### config.mk
export PLATFORM = ihp-sg13g2
export DESIGN_NAME = uart_rx
export DESIGN_NICKNAME = d
export VERILOG_FILES = /design/src/rtl/uart_rx.sv
export SDC_FILE = /design/constraint.sdc
export NUM_CORES = 1
export LEC_CHECK = 0
export BUFFER_PORTS_ARGS = -buffer_cell sg13g2_buf_2
export CAP_MARGIN = 20
export CORE_MARGIN = 25
export CORE_UTILIZATION = 60
export CTS_BUF_LIST = sg13g2_buf_2
export CTS_CLUSTER_DIAMETER = 120
export CTS_CLUSTER_SIZE = 6
export DETAILED_ROUTE_END_ITERATION = 7
export PLACE_DENSITY_LB_ADDON = 0.08
export SYNTH_ARGS = -nofsm -noshare
export SYNTH_HDL_FRONTEND = slang
export SYNTH_SLANG_ARGS = --single-unit
### constraint.sdc
create_clock -name clk -period 1.5 [get_ports clk]
set_clock_uncertainty 0.1 [all_clocks]
set_input_delay 0 -clock clk [delete_from_list [all_inputs] [get_ports clk]]
set_output_delay 0 -clock clk [all_outputs]
set_load 0.02 [all_outputs]
### src/rtl/uart_rx.sv
// uart_rx: 8N1-style serial receiver, LSB first, with a one-entry
// valid/ready holding register and framing-error / overrun pulses.
module uart_rx #(
  parameter int unsigned CLK_FREQ  = 100000000,
  parameter int unsigned BAUD      = 115200,
  parameter int unsigned DATA_BITS = 8
) (
  input  logic                 clk,
  input  logic                 rst,
  input  logic                 rx_data,
  output logic [DATA_BITS-1:0] rx_byte,
  output logic                 rx_valid,
  input  logic                 rx_ready,
  output logic                 busy,
  output logic                 frame_err,
  output logic                 overrun
);

  localparam int unsigned CLKS_PER_BIT = CLK_FREQ / BAUD;
  localparam int unsigned HALF_BIT     = CLKS_PER_BIT / 2;
  localparam int unsigned CNT_W        = (CLKS_PER_BIT > 1) ? $clog2(CLKS_PER_BIT) : 1;
  localparam int unsigned BIT_W        = $clog2(DATA_BITS + 1);

  localparam logic [CNT_W-1:0] BIT_LAST  = CNT_W'(CLKS_PER_BIT - 1);
  localparam logic [CNT_W-1:0] HALF_LAST = CNT_W'(HALF_BIT - 1);
  localparam logic [BIT_W-1:0] DATA_LAST = BIT_W'(DATA_BITS - 1);

  typedef enum logic [2:0] {
    IDLE      = 3'd0,
    START     = 3'd1,
    DATA      = 3'd2,
    STOP      = 3'd3,
    WAIT_HIGH = 3'd4
  } state_t;

  state_t               state;
  logic                 rx_meta;
  logic                 rx_s;
  logic [CNT_W-1:0]     clk_cnt;
  logic [BIT_W-1:0]     bit_cnt;
  logic [DATA_BITS-1:0] shift;
  logic                 byte_done;

  // Two-flop synchroniser for the asynchronous line; idle level is high.
  always_ff @(posedge clk) begin
    if (rst) begin
      rx_meta <= 1'b1;
      rx_s    <= 1'b1;
    end else begin
      rx_meta <= rx_data;
      rx_s    <= rx_meta;
    end
  end

  // Frame FSM: start-bit validation, centre sampling of data and stop bits.
  always_ff @(posedge clk) begin
    if (rst) begin
      state     <= IDLE;
      clk_cnt   <= '0;
      bit_cnt   <= '0;
      shift     <= '0;
      busy      <= 1'b0;
      frame_err <= 1'b0;
      byte_done <= 1'b0;
    end else begin
      frame_err <= 1'b0;
      byte_done <= 1'b0;
      case (state)
        IDLE: begin
          if (!rx_s) begin
            state   <= START;
            clk_cnt <= '0;
            busy    <= 1'b1;
          end
        end
        START: begin
          if (clk_cnt == HALF_LAST) begin
            clk_cnt <= '0;
            if (!rx_s) begin
              state   <= DATA;
              bit_cnt <= '0;
            end else begin
              state <= IDLE;
              busy  <= 1'b0;
            end
          end else begin
            clk_cnt <= clk_cnt + CNT_W'(1);
          end
        end
        DATA: begin
          if (clk_cnt == BIT_LAST) begin
            clk_cnt <= '0;
            // Shift in from the top so the first (LSB) bit ends at bit 0.
            shift   <= {rx_s, shift[DATA_BITS-1:1]};
            if (bit_cnt == DATA_LAST) begin
              state   <= STOP;
              bit_cnt <= '0;
            end else begin
              bit_cnt <= bit_cnt + BIT_W'(1);
            end
          end else begin
            clk_cnt <= clk_cnt + CNT_W'(1);
          end
        end
        STOP: begin
          if (clk_cnt == BIT_LAST) begin
            clk_cnt <= '0;
            if (rx_s) begin
              state     <= IDLE;
              busy      <= 1'b0;
              byte_done <= 1'b1;
            end else begin
              state     <= WAIT_HIGH;
              frame_err <= 1'b1;
            end
          end else begin
            clk_cnt <= clk_cnt + CNT_W'(1);
          end
        end
        WAIT_HIGH: begin
          // Hold off until the line returns idle so a break is not decoded as zero bytes.
          if (rx_s) begin
            state   <= IDLE;
            clk_cnt <= '0;
            busy    <= 1'b0;
          end
        end
        default: begin
          state   <= IDLE;
          clk_cnt <= '0;
          bit_cnt <= '0;
          busy    <= 1'b0;
        end
      endcase
    end
  end

  // Holding register: load on completion, pop on handshake, flag overrun when full.
  always_ff @(posedge clk) begin
    if (rst) begin
      rx_byte  <= '0;
      rx_valid <= 1'b0;
      overrun  <= 1'b0;
    end else begin
      overrun <= 1'b0;
      if (byte_done) begin
        if (!rx_valid || rx_ready) begin
          rx_byte  <= shift;
          rx_valid <= 1'b1;
        end else begin
          overrun <= 1'b1;
        end
      end else if (rx_valid && rx_ready) begin
        rx_valid <= 1'b0;
      end
    end
  end

endmodule

==> results of run 1 <==
[cell usage after synthesis]
library cell and count:
nor4_1 2, nor4_2 1, dfrbpq_1 40, xor2_1 5
nand3_1 9, and2_1 10, tiehi 1, inv_1 7
nand4_1 7, or4_1 1, nor2b_2 2, xnor2_1 6
nor2_2 1, and2_2 1, nor2b_1 4, or2_1 3
buf_1 11, mux2_1 2, nor2_1 13, a21oi_1 27
a22oi_1 6, nand3b_1 1, a21o_1 1, and4_1 1
nor3_1 12, nand2b_1 5, and3_1 2, a221oi_1 2
nand2_2 1, nand2_1 40, o21ai_1 9
[metrics by stage]
stage          cells  total power, mW   util
2_1_floorplan    272             1.66      -
3_3_place_gp     290             1.69  0.706
3_5_place_dp     290             1.70  0.706
4_1_cts          303             2.03  0.731
5_1_grt          308             2.09  0.737
6_report         308             2.03  0.737
[sequential cells by signal (all words and copies together) (netlist names)]
name,count
byte_done,1
overrun,1
state,3
rx_meta,1
clk_cnt,10
rx_byte,8
rx_valid,1
bit_cnt,4
frame_err,1
busy,1
rx_s,1
shift,8
[final timing paths]
kind,slack [ps],from,depth (start not counted),end
worst max-delay path,140,clk_cnt[0],5,shift[4]
worst min register to register,190,bit_cnt[3],2,bit_cnt[3]
worst max register to register,140,clk_cnt[0],5,shift[4]
worst min-delay path,190,bit_cnt[3],2,bit_cnt[3]
[area by class of cell]
class	count	area, sq um
inverter	7	38.1
sequential	40	1960
fill	287	1550
multi-input combinational	174	1650
timing repair buffer	38	341
clock buffer	9	81.6
tie	40	290
[what timing repair did]
action,4_1_cts,5_1_grt
setup buffers,0,5
hold buffers,4,0
hold endpoints to repair,15,0
endpoints found under the setup margin,0,9
[worst register-to-register path: stages, from the launching register on]
cell	delay, ps
dfrbpq_1	260
and2_2	160
and3_1	200
nand3_1	330
nand2_1	110
a21oi_1	80
[routing by layer]
metal,up-vias,share of wire
Metal2,767,0.54
Metal1,943,-
Metal5,-,0
Metal4,0,0.032
Metal3,54,0.43
[logic make-up after synthesis]
logic type / count (synthesis)
other cells: 1
xor+xnor: 11
buf+inv: 18
mux: 2
flops: 40
simple gates: 116
compound gates: 45
[report_power, final]
group	switching, mW	internal [mW]
Combinational	0.121	0.0792
Clock	0.226	0.118
Sequential	0.0261	1.46
==> flow_summary.html, run 1 <==
<table>
<tr><th>Metric</th><th>Value</th></tr>
<tr><th colspan="2">Global route</th></tr>
<tr><td>Number of global-route vias before repair</td><td>~1700</td></tr>
<tr><td>Aggregate global routing overflow</td><td>0</td></tr>
<tr><td>Metal3 GRT Util</td><td>0.0828</td></tr>
<tr><td>Antenna violations before repair</td><td>0</td></tr>
<tr><td>Overall fraction of global-route tracks in use</td><td>0.0563</td></tr>
<tr><td>Global-route wire length before repair</td><td>approximately 10 mm</td></tr>
<tr><td>Metal4 usage in global routing</td><td>0</td></tr>
<tr><td>Global routing Metal2 resource utilization</td><td>0.150</td></tr>
<tr><td>Pin count of the biggest net entering global routing</td><td>9</td></tr>
<tr><td>Most utilized layer in the global route result</td><td>Metal2</td></tr>
<tr><th colspan="2">Yosys</th></tr>
<tr><td>Library cells used by synthesis</td><td>31</td></tr>
<tr><td>Sequential cell area fraction in the yosys report</td><td>0.525</td></tr>
<tr><td>Xor/xnor cell area share of the yosys netlist</td><td>0.0428</td></tr>
<tr><td>Cell type with the largest total area after synthesis</td><td>dfrbpq_1</td></tr>
<tr><td>Largest family of logic cells by synthesized area</td><td>simple AND/OR/NAND/NOR gates</td></tr>
<tr><td>Dominant cells by area after synthesis</td><td>dfrbpq_1 52%, nand2_1 7.8%, a21oi_1 6.6%</td></tr>
<tr><td>Post-synth design cell area</td><td>around 3700 sq um</td></tr>
<tr><td>Number of cells produced by synthesis</td><td>between 200 and 250</td></tr>
<tr><td>Total of warnings raised by yosys</td><td>1</td></tr>
<tr><td>Register bit count reported by yosys</td><td>40</td></tr>
<tr><td>Compound-cell area share of the yosys netlist</td><td>0.116</td></tr>
<tr><td>Mean post-synth cell area</td><td>16.0 sq um</td></tr>
<tr><td>Simple-gate share of the synthesized area</td><td>0.273</td></tr>
<tr><td>Portion of netlist area occupied by mux cells</td><td>0.00972</td></tr>
<tr><td>Fraction of synthesized cell area taken by the top area cell type</td><td>0.525</td></tr>
<tr><th colspan="2">Run</th></tr>
<tr><td>Total of max-cap violations</td><td>0</td></tr>
<tr><th colspan="2">Die</th></tr>
<tr><td>Core Box Area</td><td>roughly 5900 sq um</td></tr>
<tr><td>Number of standard-cell rows in the floorplan</td><td>20</td></tr>
<tr><td>Height of the die</td><td>~130 microns</td></tr>
<tr><td>Die width</td><td>~130 microns</td></tr>
<tr><td>Initial Util</td><td>0.631</td></tr>
<tr><td>Tap cells</td><td>0</td></tr>
<tr><td>Count of boundary I/O pins</td><td>16</td></tr>
<tr><td>DIE AREA</td><td>about 17000 sq um</td></tr>
<tr><th colspan="2">CTS</th></tr>
<tr><td>Total clock buffers created by CTS</td><td>9</td></tr>
<tr><td>Cell at the root of the clock tree</td><td>buf_2</td></tr>
<tr><td>Max H-tree Level</td><td>3</td></tr>
<tr><td>Maximum clock path buffer count</td><td>2</td></tr>
<tr><td>Clock-pin slew on the worst setup and hold paths</td><td>70 ps</td></tr>
<tr><td>Clock tree from TritonCTS</td><td>built</td></tr>
<tr><td>Clock insertion delay at the later pin of the skew report</td><td>~260 ps</td></tr>
<tr><td>CTS resizes</td><td>0</td></tr>
<tr><td>Number of sinks handled by clock tree synthesis</td><td>40</td></tr>
<tr><th colspan="2">Finish</th></tr>
<tr><td>Net count reported at finish</td><td>between 300 and 400</td></tr>
<tr><td>Post-route cell area</td><td>4360 sq um</td></tr>
<tr><td>Fraction of layout cells with a size suffix above 1</td><td>0.101</td></tr>
<tr><td>Layout overhead on the synthesized area</td><td>16.8%</td></tr>
<tr><td>Antenna fix cells</td><td>0</td></tr>
<tr><td>Commonest cells after routing, fill and taps aside</td><td>40 x nand2_1, 40 x dfrbpq_1, 40 x tiehi</td></tr>
<tr><th colspan="2">Timing</th></tr>
<tr><td>Worst-case hold slack</td><td>around 190 ps</td></tr>
<tr><td>Pins over their fanout limit</td><td>0</td></tr>
<tr><td>Setup WS post-layout</td><td>137 ps</td></tr>
<tr><td>Post-Route Setup TNS</td><td>0 ps</td></tr>
<tr><td>Number of slew-limit violations in the final report</td><td>0</td></tr>
<tr><td>Worst Tran Pin Value</td><td>334 ps</td></tr>
<tr><td>Crit share post-route</td><td>0.909</td></tr>
<tr><td>Final setup vio count</td><td>0</td></tr>
<tr><td>Max_slew headroom</td><td>0.867</td></tr>
<tr><td>Unrepaired setup endpoints after global routing</td><td>no</td></tr>
<tr><td>Max Clock Freq</td><td>between 0.7 and 0.8 GHz</td></tr>
<tr><td>Final number of hold-violating endpoints</td><td>0</td></tr>
<tr><td>Final critical-path required period</td><td>~1400 ps</td></tr>
<tr><th colspan="2">Detailed routing</th></tr>
<tr><td>Number of iterations in the first detailed-routing pass</td><td>4</td></tr>
<tr><td>Average wire per standard cell</td><td>between 20 and 25 microns</td></tr>
<tr><td>Total Wirelength</td><td>6.35 mm</td></tr>
<tr><td>Routed length on Metal3</td><td>roughly 2.7 mm</td></tr>
<tr><td>Count of antenna-violating nets left after detailed routing</td><td>0</td></tr>
<tr><td>Routed length on Metal2</td><td>roughly 3.4 mm</td></tr>
<tr><td>Total number of vias</td><td>roughly 1800</td></tr>
<tr><td>DRC errors left</td><td>0</td></tr>
<tr><td>Ratio of routed vias to standard cells</td><td>5.73</td></tr>
<tr><td>Initial drt markers</td><td>131</td></tr>
<tr><td>Metal4 wirelength from detailed routing</td><td>206 microns</td></tr>
<tr><th colspan="2">Power and ir drop</th></tr>
<tr><td>Standby leakage power</td><td>approximately 110 nW</td></tr>
<tr><td>Pwr per Cell Area</td><td>between 400 and 500 nW/um^2</td></tr>
<tr><td>VDD IR-drop max</td><td>5.17 mV</td></tr>
<tr><th colspan="2">Setup path</th></tr>
<tr><td>List of cells traversed by the critical path</td><td>and2_2 -&gt; and3_1 -&gt; nand3_1 -&gt; nand2_1 -&gt; a21oi_1</td></tr>
<tr><td>Top fanout value on the critical path</td><td>8</td></tr>
<tr><td>Setup crit end kind</td><td>flop</td></tr>
<tr><td>Critical-path top delay cell</td><td>nand3_1</td></tr>
<tr><td>Worst setup path class</td><td>flop to flop</td></tr>
<tr><td>Cell family with the largest share of critical-path delay</td><td>simple AND/OR/NAND/NOR gates</td></tr>
<tr><td>Startpoint type of the worst setup path</td><td>flop</td></tr>
<tr><td>Worst endpoint required time</td><td>about 1500 ps</td></tr>
<tr><td>Arrival time at the worst endpoint</td><td>1400 ps</td></tr>
<tr><td>Worst Path Buf+Inv</td><td>0</td></tr>
<tr><td>Critical Path Max Stage Delay</td><td>330 ps</td></tr>
<tr><th colspan="2">Outcome</th></tr>
<tr><td>Result of the run</td><td>finished, final reports clean</td></tr>
<tr><th colspan="2">Place</th></tr>
<tr><td>Final weighted congestion in routability-driven placement</td><td>~0.45</td></tr>
<tr><td>Placed inst area</td><td>about 4200 sq um</td></tr>
<tr><td>HPWL after DPL</td><td>approximately 4.8 mm</td></tr>
<tr><td>Worst slack, placed</td><td>~110 ps</td></tr>
<tr><td>Count of input and output buffers</td><td>15</td></tr>
<tr><th colspan="2">Worst hold path</th></tr>
<tr><td>Worst min path class</td><td>flop to flop</td></tr>
</table>
No activity file was read; power rests on OpenSTA's default activity.
==> run 2: changes to the inputs <==
--- a/config.mk
+++ b/config.mk
@@ -5,7 +5,7 @@
 export SDC_FILE = /design/constraint.sdc
 export NUM_CORES = 1
 export LEC_CHECK = 0
-export BUFFER_PORTS_ARGS = -buffer_cell sg13g2_buf_2
+export BUFFER_PORTS_ARGS = -buffer_cell sg13g2_buf_1
 export CAP_MARGIN = 20
 export CORE_MARGIN = 25
 export CORE_UTILIZATION = 60
@@ -17,3 +17,4 @@
 export SYNTH_ARGS = -nofsm -noshare
 export SYNTH_HDL_FRONTEND = slang
 export SYNTH_SLANG_ARGS = --single-unit
+export TNS_END_PERCENT = 20
==> run 2 against run 1 <==
Register-to-register slack worse by 30 ps. Largest cell class unchanged. Worst setup slack worse by 33 ps. Highest routed layer unchanged. Sequential share of layout area is 0.94 points higher. Largest power group unchanged.
==> flow_summary.html, run 2 (synthesis results as in run 1) <==
<table>
<tr><th>Metric</th><th>Value</th></tr>
<tr><th colspan="2">Power and ir drop</th></tr>
<tr><td>Pwr per Cell Area</td><td>475 nW/um^2 (was 466 nW/um^2)</td></tr>
<tr><td>Clock power frac</td><td>0.171 (was 0.170)</td></tr>
<tr><td>Power share of the sequential group</td><td>0.732 (about the same)</td></tr>
<tr><td>Internal portion of total power</td><td>1.66 mW (about the same)</td></tr>
<tr><td>Switching share of power</td><td>0.184 (about the same)</td></tr>
<tr><td>Logic gate share of total power</td><td>0.097 (was 0.098)</td></tr>
<tr><td>Standby leakage power</td><td>118 nW (was 112 nW)</td></tr>
<tr><td>P_sw</td><td>373 uW (about the same)</td></tr>
<tr><td>Final Total Pwr</td><td>2.03 mW (about the same)</td></tr>
<tr><td>VDD IR-drop max</td><td>4.16 mV (was 5.17 mV)</td></tr>
<tr><th colspan="2">Worst hold path</th></tr>
<tr><td>Hold Path Stages</td><td>3 (was 2)</td></tr>
<tr><td>Worst min path class</td><td>input pin to flop (was flop to flop)</td></tr>
<tr><td>Worst Min Path Start</td><td>rx_data (was bit_cnt[3])</td></tr>
<tr><td>Endpoint of the worst hold path</td><td>rx_meta (was bit_cnt[3])</td></tr>
<tr><th colspan="2">Place</th></tr>
<tr><td>Final weighted congestion in routability-driven placement</td><td>0.443 (was 0.452)</td></tr>
<tr><td>Placed inst area</td><td>4140 sq um (was 4170 sq um)</td></tr>
<tr><td>Count of input and output buffers</td><td>15 (unchanged)</td></tr>
<tr><td>HPWL after DPL</td><td>4.53 mm (was 4.77 mm)</td></tr>
<tr><th colspan="2">Finish</th></tr>
<tr><td>Post-route cell area</td><td>4270 sq um (was 4360 sq um)</td></tr>
<tr><td>Top flop regs</td><td>clk_cnt: 10 flops, rx_byte: 8 flops, shift: 8 flops (unchanged)</td></tr>
<tr><td>End-of-flow core utilization</td><td>0.722 (was 0.737)</td></tr>
<tr><td>Antenna fix cells</td><td>0 (unchanged)</td></tr>
<tr><td>Layout overhead on the synthesized area</td><td>14.4% (was 16.8%)</td></tr>
<tr><td>Multi-input gate area in the final layout</td><td>1650 sq um (unchanged)</td></tr>
<tr><td>Net count reported at finish</td><td>307 (was 314)</td></tr>
<tr><td>Largest register FFs</td><td>10 (unchanged)</td></tr>
<tr><td>Register with the most flip-flops</td><td>clk_cnt (unchanged)</td></tr>
<tr><td>Number of inserted filler cells in the final layout</td><td>279 (was 287)</td></tr>
<tr><td>Sequential standard cell area</td><td>1960 sq um (unchanged)</td></tr>
<tr><td>Fraction of layout cells with a size suffix above 1</td><td>0.0498 (was 0.101)</td></tr>
<tr><td>Commonest cells after routing, fill and taps aside</td><td>40 x nand2_1, 40 x dfrbpq_1, 40 x tiehi (unchanged)</td></tr>
<tr><th colspan="2">Detailed routing</th></tr>
<tr><td>DRC errors left</td><td>0 (unchanged)</td></tr>
<tr><td>Number of iterations in the first detailed-routing pass</td><td>4 (unchanged)</td></tr>
<tr><td>Total Wirelength</td><td>5.91 mm (was 6.35 mm)</td></tr>
<tr><td>Count of antenna-violating nets left after detailed routing</td><td>0 (unchanged)</td></tr>
<tr><td>Initial drt markers</td><td>103 (was 131)</td></tr>
<tr><td>Total number of vias</td><td>1702 (was 1764)</td></tr>
<tr><td>Ratio of routed vias to standard cells</td><td>5.65 (was 5.73)</td></tr>
<tr><td>Average wire per standard cell</td><td>19.6 microns (was 20.6 microns)</td></tr>
<tr><th colspan="2">Setup path</th></tr>
<tr><td>Worst setup path class</td><td>flop to flop (unchanged)</td></tr>
<tr><td>Startpoint type of the worst setup path</td><td>flop (unchanged)</td></tr>
<tr><td>Capturing point of the worst reg2reg path</td><td>shift[1] (was shift[4])</td></tr>
<tr><td>Setup crit end kind</td><td>flop (unchanged)</td></tr>
<tr><td>Arrival time at the worst endpoint</td><td>1410 ps (was 1400 ps)</td></tr>
<tr><td>Worst Reg2Reg Path Length in Cells</td><td>6 (was 5)</td></tr>
<tr><td>Launch instance of the worst register-to-register path</td><td>clk_cnt[0] (unchanged)</td></tr>
<tr><td>Worst endpoint required time</td><td>1520 ps (was 1530 ps)</td></tr>
<tr><td>Internal reg-to-reg setup slack</td><td>100 ps (was 140 ps)</td></tr>
<tr><td>Top fanout value on the critical path</td><td>8 (unchanged)</td></tr>
<tr><th colspan="2">CTS</th></tr>
<tr><td>Clock insertion delay at the later pin of the skew report</td><td>260 ps (about the same)</td></tr>
<tr><td>Max H-tree Level</td><td>3 (unchanged)</td></tr>
<tr><td>Clock tree from TritonCTS</td><td>built (unchanged)</td></tr>
<tr><td>Clock-pin slew on the worst setup and hold paths</td><td>80 ps (was 70 ps)</td></tr>
<tr><td>Number of setup buffers added after CTS</td><td>0 (unchanged)</td></tr>
<tr><td>Cell at the root of the clock tree</td><td>buf_2 (unchanged)</td></tr>
<tr><td>Maximum clock path buffer count</td><td>2 (unchanged)</td></tr>
<tr><td>Total clock buffers created by CTS</td><td>9 (unchanged)</td></tr>
<tr><td>Number of sinks handled by clock tree synthesis</td><td>40 (unchanged)</td></tr>
<tr><th colspan="2">Die</th></tr>
<tr><td>Height of the die</td><td>129 microns (unchanged)</td></tr>
<tr><td>Core Box Area</td><td>5910 sq um (unchanged)</td></tr>
<tr><td>Die width</td><td>129 microns (unchanged)</td></tr>
<tr><td>Count of boundary I/O pins</td><td>16 (unchanged)</td></tr>
<tr><td>Initial Util</td><td>0.631 (unchanged)</td></tr>
<tr><td>DIE AREA</td><td>16600 sq um (unchanged)</td></tr>
<tr><td>Tap cells</td><td>0 (unchanged)</td></tr>
<tr><td>Number of standard-cell rows in the floorplan</td><td>20 (unchanged)</td></tr>
<tr><th colspan="2">Timing</th></tr>
<tr><td>Final number of hold-violating endpoints</td><td>0 (unchanged)</td></tr>
<tr><td>Worst Tran Pin Value</td><td>326 ps (was 334 ps)</td></tr>
<tr><td>Final critical-path required period</td><td>1400 ps (was 1360 ps)</td></tr>
<tr><td>Final setup vio count</td><td>0 (unchanged)</td></tr>
<tr><td>Pins over their fanout limit</td><td>0 (unchanged)</td></tr>
<tr><td>Unrepaired setup endpoints after global routing</td><td>no (unchanged)</td></tr>
<tr><td>Post-Route Setup TNS</td><td>0 ps (unchanged)</td></tr>
<tr><td>Max_slew headroom</td><td>0.870 (was 0.867)</td></tr>
<tr><td>Number of slew-limit violations in the final report</td><td>0 (unchanged)</td></tr>
<tr><td>Worst-case hold slack</td><td>176 ps (was 187 ps)</td></tr>
<tr><td>Max Clock Freq</td><td>0.716 GHz (was 0.734 GHz)</td></tr>
<tr><td>Crit share post-route</td><td>0.931 (was 0.909)</td></tr>
<tr><th colspan="2">Global route</th></tr>
<tr><td>Number of global-route vias before repair</td><td>1765 (was 1741)</td></tr>
<tr><td>Aggregate global routing overflow</td><td>0 (unchanged)</td></tr>
<tr><td>Pin count of the biggest net entering global routing</td><td>9 (unchanged)</td></tr>
<tr><td>Global-route wire length before repair</td><td>10.2 mm (was 10.3 mm)</td></tr>
<tr><td>Antenna violations before repair</td><td>0 (unchanged)</td></tr>
<tr><td>Overall fraction of global-route tracks in use</td><td>0.0551 (was 0.0563)</td></tr>
<tr><th colspan="2">Run</th></tr>
<tr><td>Total of max-cap violations</td><td>0 (unchanged)</td></tr>
<tr><th colspan="2">Outcome</th></tr>
<tr><td>Result of the run</td><td>finished, final reports clean (unchanged)</td></tr>
</table>
==> run 2: changes by cell type in the layout (fill, tap and decap cells not counted), sizes merged <==
cell / change
dlygate4sd3: -1
buf: -6
==> run 2: worst max path at each step <==
stage                     from          to  depth (start not counted)
floorplan           clk_cnt[0]  bit_cnt[2]                          5
global placement    clk_cnt[0]    shift[1]                          6
detailed placement  clk_cnt[0]    shift[2]                          6
CTS                 clk_cnt[0]    shift[1]                          6
global route        clk_cnt[0]  bit_cnt[1]                          5
finish              clk_cnt[0]    shift[1]                          6
==> run 2: through the flow <==
stage | cells | setup slack, ps
detailed placement | 289 | 161
CTS | 301 | 114
finish | 301 | 104
global placement | 289 | 160
global route | 301 | 11.0
floorplan | 272 | 261
==> run 2: layer usage <==
layer / vias to the layer above / track usage / routed length [microns]
Metal1: 925 / - / -
Metal2: 751 / 0.143 / 3080
Metal3: 26 / 0.0847 / 2660
Metal4: 0 / 0 / 166
Metal5: - / 0 / 0
==> run 2: final cells by class <==
type,instances,area share
flip-flops and latches,40,0.459
inverters,7,0.00892
tie cells,40,0.0680
repair buffers,31,0.0590
multi-input cells,174,0.386
clock buffers,9,0.0191
==> run 2: power groups by stage <==
| stage | combinational [mW] | clock (mW) | sequential [mW] |
|---|---|---|---|
| floorplan | 0.157 | 0 | 1.50 |
| global placement | 0.186 | 0 | 1.51 |
| detailed placement | 0.189 | 0 | 1.51 |
| CTS | 0.194 | 0.362 | 1.48 |
| global route | 0.222 | 0.398 | 1.48 |
| finish | 0.198 | 0.346 | 1.48 |
==> run 2: worst max-delay path: stages, from the launching register on <==
cell and delay, ps:
dfrbpq_1 270, and2_2 160, nand3_1 190, nor4_2 210
buf_1 170, nand2_1 80, a21oi_1 70
==> run 2: what timing repair did <==
item,CTS,global route
gates resized for setup,0,0
hold buffers,3,0
endpoints found under the setup margin,0,1
hold endpoints to repair,8,0
==> run 3: changes to the inputs <==
--- a/config.mk
+++ b/config.mk
@@ -5,6 +5,7 @@
 export SDC_FILE = /design/constraint.sdc
 export NUM_CORES = 1
 export LEC_CHECK = 0
+export ABC_AREA = 1
 export BUFFER_PORTS_ARGS = -buffer_cell sg13g2_buf_1
 export CAP_MARGIN = 20
 export CORE_MARGIN = 25
==> run 3 against run 2 <==
Count of clock-buffer cells in the layout unchanged. Core utilization rose by 0.29 points. Via count fell by 1.6%. Die area shrank 2.1%. Sequential share of layout area grew 0.67 points. Register-to-register slack better by 20 ps. Critical endpoint is now bit_cnt[1]. Largest power group unchanged.
==> flow_summary.html, run 3 <==
<table>
<tr><th>Metric</th><th>Value</th></tr>
<tr><th colspan="2">Setup path</th></tr>
<tr><td>Top fanout value on the critical path</td><td>6 (was 8)</td></tr>
<tr><td>Worst setup path endpoint</td><td>bit_cnt[1] (was shift[1])</td></tr>
<tr><td>Worst endpoint required time</td><td>1530 ps (was 1520 ps)</td></tr>
<tr><td>Internal reg-to-reg setup slack</td><td>120 ps (was 100 ps)</td></tr>
<tr><td>Critical-path top delay cell</td><td>dfrbpq_1 (unchanged)</td></tr>
<tr><td>Arrival time at the worst endpoint</td><td>1410 ps (about the same)</td></tr>
<tr><td>Worst Reg2Reg Path Length in Cells</td><td>8 (was 6)</td></tr>
<tr><td>Launching element of the worst setup path</td><td>clk_cnt[0] (unchanged)</td></tr>
<tr><td>List of cells traversed by the critical path</td><td>nand2_2 -&gt; nor3_2 -&gt; nand3_1 -&gt; nand2_2 -&gt; nand3_1 -&gt; nor2_2 -&gt; nor2_1 -&gt; nor2_1 (was and2_2 -&gt; nand3_1 -&gt; nor4_2 -&gt; buf_1 -&gt; nand2_1 -&gt; a21oi_1)</td></tr>
<tr><td>Setup crit end kind</td><td>flop (unchanged)</td></tr>
<tr><td>Capturing point of the worst reg2reg path</td><td>bit_cnt[1] (was shift[1])</td></tr>
<tr><td>Launch instance of the worst register-to-register path</td><td>clk_cnt[0] (unchanged)</td></tr>
<tr><td>Startpoint type of the worst setup path</td><td>flop (unchanged)</td></tr>
<tr><td>Worst setup path class</td><td>flop to flop (unchanged)</td></tr>
<tr><td>Critical Path Max Stage Delay</td><td>240 ps (was 270 ps)</td></tr>
<tr><th colspan="2">Power and ir drop</th></tr>
<tr><td>Logic gate share of total power</td><td>0.096 (was 0.097)</td></tr>
<tr><td>Internal portion of total power</td><td>1.64 mW (was 1.66 mW)</td></tr>
<tr><td>Power share of the sequential group</td><td>0.737 (was 0.732)</td></tr>
<tr><td>Standby leakage power</td><td>112 nW (was 118 nW)</td></tr>
<tr><td>P_sw</td><td>355 uW (was 373 uW)</td></tr>
<tr><td>Switching share of power</td><td>0.178 (was 0.184)</td></tr>
<tr><td>Final Total Pwr</td><td>1.99 mW (was 2.03 mW)</td></tr>
<tr><td>VDD IR-drop max</td><td>4.60 mV (was 4.16 mV)</td></tr>
<tr><td>Clock power frac</td><td>0.167 (was 0.171)</td></tr>
<tr><td>Pwr per Cell Area</td><td>474 nW/um^2 (was 475 nW/um^2)</td></tr>
<tr><th colspan="2">Place</th></tr>
<tr><td>HPWL after DPL</td><td>4.29 mm (was 4.53 mm)</td></tr>
<tr><td>Final weighted congestion in routability-driven placement</td><td>0.499 (was 0.443)</td></tr>
<tr><td>Count of input and output buffers</td><td>15 (unchanged)</td></tr>
<tr><td>Placed inst area</td><td>4040 sq um (was 4140 sq um)</td></tr>
<tr><th colspan="2">Yosys</th></tr>
<tr><td>Top_reg_cell synth</td><td>dfrbpq_1 (unchanged)</td></tr>
<tr><td>Most instantiated cells after synthesis</td><td>40 x dfrbpq_1, 33 x inv_1, 28 x a21oi_1 (was 40 x dfrbpq_1, 40 x nand2_1, 27 x a21oi_1)</td></tr>
<tr><td>Post-synth design cell area</td><td>3610 sq um (was 3730 sq um)</td></tr>
<tr><td>Library cells used by synthesis</td><td>25 (was 31)</td></tr>
<tr><td>Dominant cells by area after synthesis</td><td>dfrbpq_1 54%, a21oi_1 7.0%, o21ai_1 6.3% (was dfrbpq_1 52%, nand2_1 7.8%, a21oi_1 6.6%)</td></tr>
<tr><td>Total of warnings raised by yosys</td><td>1 (unchanged)</td></tr>
<tr><td>Cell type with the largest total area after synthesis</td><td>dfrbpq_1 (unchanged)</td></tr>
<tr><td>Number of cells produced by synthesis</td><td>239 (was 233)</td></tr>
<tr><td>Sequential cell area fraction in the yosys report</td><td>0.543 (was 0.525)</td></tr>
<tr><td>Fraction of synthesized cell area taken by the top area cell type</td><td>0.543 (was 0.525)</td></tr>
<tr><td>Mean post-synth cell area</td><td>15.1 sq um (was 16.0 sq um)</td></tr>
<tr><td>Register bit count reported by yosys</td><td>40 (unchanged)</td></tr>
<tr><td>Most instantiated library cell after synthesis</td><td>dfrbpq_1</td></tr>
<tr><th colspan="2">CTS</th></tr>
<tr><td>Clock insertion delay at the later pin of the skew report</td><td>260 ps (about the same)</td></tr>
<tr><td>Cell at the root of the clock tree</td><td>buf_2 (unchanged)</td></tr>
<tr><td>Total clock buffers created by CTS</td><td>9 (unchanged)</td></tr>
<tr><td>Clock tree from TritonCTS</td><td>built (unchanged)</td></tr>
<tr><td>Clock-pin slew on the worst setup and hold paths</td><td>70 ps (was 80 ps)</td></tr>
<tr><td>Maximum clock path buffer count</td><td>2 (unchanged)</td></tr>
<tr><td>Max H-tree Level</td><td>3 (unchanged)</td></tr>
<tr><td>Number of sinks handled by clock tree synthesis</td><td>40 (unchanged)</td></tr>
<tr><th colspan="2">Detailed routing</th></tr>
<tr><td>Routed length on Metal2</td><td>2.92 mm (was 3.08 mm)</td></tr>
<tr><td>Routed length on Metal3</td><td>2.49 mm (was 2.66 mm)</td></tr>
<tr><td>Number of iterations in the first detailed-routing pass</td><td>4 (unchanged)</td></tr>
<tr><td>Count of antenna-violating nets left after detailed routing</td><td>0 (unchanged)</td></tr>
<tr><td>Total Wirelength</td><td>5.57 mm (was 5.91 mm)</td></tr>
<tr><td>Metal4 wirelength from detailed routing</td><td>159 microns (was 166 microns)</td></tr>
<tr><td>Total number of vias</td><td>1674 (was 1702)</td></tr>
<tr><td>Ratio of routed vias to standard cells</td><td>5.33 (was 5.65)</td></tr>
<tr><td>DRC errors left</td><td>0 (unchanged)</td></tr>
<tr><td>Average wire per standard cell</td><td>17.7 microns (was 19.6 microns)</td></tr>
<tr><td>Initial drt markers</td><td>112 (was 103)</td></tr>
<tr><th colspan="2">Finish</th></tr>
<tr><td>Commonest cells after routing, fill and taps aside</td><td>40 x dfrbpq_1, 40 x tiehi, 33 x inv_1 (was 40 x nand2_1, 40 x dfrbpq_1, 40 x tiehi)</td></tr>
<tr><td>Largest register FFs</td><td>10 (unchanged)</td></tr>
<tr><td>Net count reported at finish</td><td>320 (was 307)</td></tr>
<tr><td>Antenna fix cells</td><td>0 (unchanged)</td></tr>
<tr><td>Number of inserted filler cells in the final layout</td><td>295 (was 279)</td></tr>
<tr><td>Layout overhead on the synthesized area</td><td>16.6% (was 14.4%)</td></tr>
<tr><td>Multi-input gate area in the final layout</td><td>1380 sq um (was 1650 sq um)</td></tr>
<tr><td>Fraction of layout cells with a size suffix above 1</td><td>0.0764 (was 0.0498)</td></tr>
<tr><td>End-of-flow core utilization</td><td>0.725 (was 0.722)</td></tr>
<tr><td>Post-route cell area</td><td>4210 sq um (was 4270 sq um)</td></tr>
<tr><td>Sequential standard cell area</td><td>1960 sq um (unchanged)</td></tr>
<tr><td>Register with the most flip-flops</td><td>clk_cnt (unchanged)</td></tr>
<tr><td>Top flop regs</td><td>clk_cnt: 10 flops, rx_byte: 8 flops, shift: 8 flops (unchanged)</td></tr>
<tr><th colspan="2">Global route</th></tr>
<tr><td>Global-route wire length before repair</td><td>9.32 mm (was 10.2 mm)</td></tr>
<tr><td>Overall fraction of global-route tracks in use</td><td>0.0514 (was 0.0551)</td></tr>
<tr><td>Aggregate global routing overflow</td><td>0 (unchanged)</td></tr>
<tr><td>Antenna violations before repair</td><td>0 (unchanged)</td></tr>
<tr><td>Number of global-route vias before repair</td><td>1715 (was 1765)</td></tr>
<tr><td>Pin count of the biggest net entering global routing</td><td>9 (unchanged)</td></tr>
<tr><th colspan="2">Timing</th></tr>
<tr><td>Crit share post-route</td><td>0.918 (was 0.931)</td></tr>
<tr><td>Final number of hold-violating endpoints</td><td>0 (unchanged)</td></tr>
<tr><td>Pins over their fanout limit</td><td>0 (unchanged)</td></tr>
<tr><td>Max Clock Freq</td><td>0.726 GHz (was 0.716 GHz)</td></tr>
<tr><td>Post-Route Setup TNS</td><td>0 ps (unchanged)</td></tr>
<tr><td>Final critical-path required period</td><td>1380 ps (was 1400 ps)</td></tr>
<tr><td>Unrepaired setup endpoints after global routing</td><td>yes (was no)</td></tr>
<tr><td>Worst Tran Pin Value</td><td>230 ps (was 326 ps)</td></tr>
<tr><td>Final setup vio count</td><td>0 (unchanged)</td></tr>
<tr><td>Number of slew-limit violations in the final report</td><td>0 (unchanged)</td></tr>
<tr><td>Max_slew headroom</td><td>0.908 (was 0.870)</td></tr>
<tr><th colspan="2">Worst hold path</th></tr>
<tr><td>Worst min path class</td><td>flop to flop (was input pin to flop)</td></tr>
<tr><td>Worst Min Path Start</td><td>rx_meta (was rx_data)</td></tr>
<tr><td>Hold Path Stages</td><td>1 (was 3)</td></tr>
<tr><th colspan="2">Outcome</th></tr>
<tr><td>Result of the run</td><td>finished, final reports clean (unchanged)</td></tr>
<tr><th colspan="2">Die</th></tr>
<tr><td>Initial Util</td><td>0.622 (was 0.631)</td></tr>
<tr><td>Count of boundary I/O pins</td><td>16 (unchanged)</td></tr>
<tr><td>Core Box Area</td><td>5810 sq um (was 5910 sq um)</td></tr>
<tr><td>Number of standard-cell rows in the floorplan</td><td>20 (unchanged)</td></tr>
<tr><td>Tap cells</td><td>0 (unchanged)</td></tr>
<tr><td>Height of the die</td><td>128 microns (was 129 microns)</td></tr>
<tr><td>DIE AREA</td><td>16300 sq um (was 16600 sq um)</td></tr>
<tr><td>Die width</td><td>128 microns (was 129 microns)</td></tr>
<tr><th colspan="2">Run</th></tr>
<tr><td>Total of max-cap violations</td><td>0 (unchanged)</td></tr>
</table>
-- run 3: changes by cell type after synthesis, moves of 3 or more --
cell	before	now
a22oi_1	6	1
and2_1	10	0
inv_1	7	33
nor3_2	0	3
nand2_1	40	26
o21ai_1	9	25
nor2_1	13	22
inv_2	0	4
xnor2_1	6	1
xor2_1	5	1
or2_1	3	0
buf_1	11	4
nand4_1	7	4
-- run 3: final cells by class --
class | count | area share
flip-flops and latches | 40 | 0.466
repair buffers | 33 | 0.0677
tie cells | 40 | 0.0690
multi-input cells | 155 | 0.329
inverters | 37 | 0.0496
clock buffers | 9 | 0.0194
-- run 3: what timing repair did --
item                                   CTS  global route
setup buffers                            0             3
endpoints found under the hold margin    7             0
setup endpoints to repair                0             6
gates resized for setup                  0             1
hold buffers                             4             0
-- run 3: kinds of logic (layout without fill, tap and decap cells) --
group                     count (synthesis)  after routing  share of synthesized area
AOI/OAI and AO/OA                        54             54                      0.136
xor gates and xnor gates                  2              2                    0.00804
buffers and inverters                    43             79                     0.0724
DFF                                      40             40                      0.543
other                                     1             40                    0.00201
and+or+nand+nor                          99             99                      0.238
-- run 3: worst min path at each step --
stage / to / slack (ps)
3_5_place_dp: rx_meta / 60
4_1_cts: rx_meta / 160
5_1_grt: rx_meta / 180
6_report: rx_s / 180
2_1_floorplan: rx_meta / -3
3_3_place_gp: rx_meta / 60
-- run 3: per-stage QoR --
step,setup slack (ps),cells,hold slack (ps)
global placement,191,298,58.0
detailed placement,167,298,60.0
finish,123,314,178
global route,-13.4,314,177
CTS,133,311,161
floorplan,377,278,-3.25
-- run 3: power by group through the flow --
stage | Clock, mW | Combinational, mW | Sequential (mW)
2_1_floorplan | 0 | 0.130 | 1.50
3_3_place_gp | 0 | 0.180 | 1.50
3_5_place_dp | 0 | 0.182 | 1.50
4_1_cts | 0.344 | 0.187 | 1.47
5_1_grt | 0.392 | 0.219 | 1.47
6_report | 0.333 | 0.191 | 1.47
-- run 3: routing by layer --
metal	up-vias	part of all wire	track usage
Metal4	0	0.029	0.000873
Metal2	723	0.52	0.131
Metal1	920	-	-
Metal5	-	0	0
Metal3	31	0.45	0.0801
-- run 3: critical path, delay by kind of cell, from the launching register on --
kind             cells  cell delay (ps)
DFF                  1              240
and+or+nand+nor      8              900
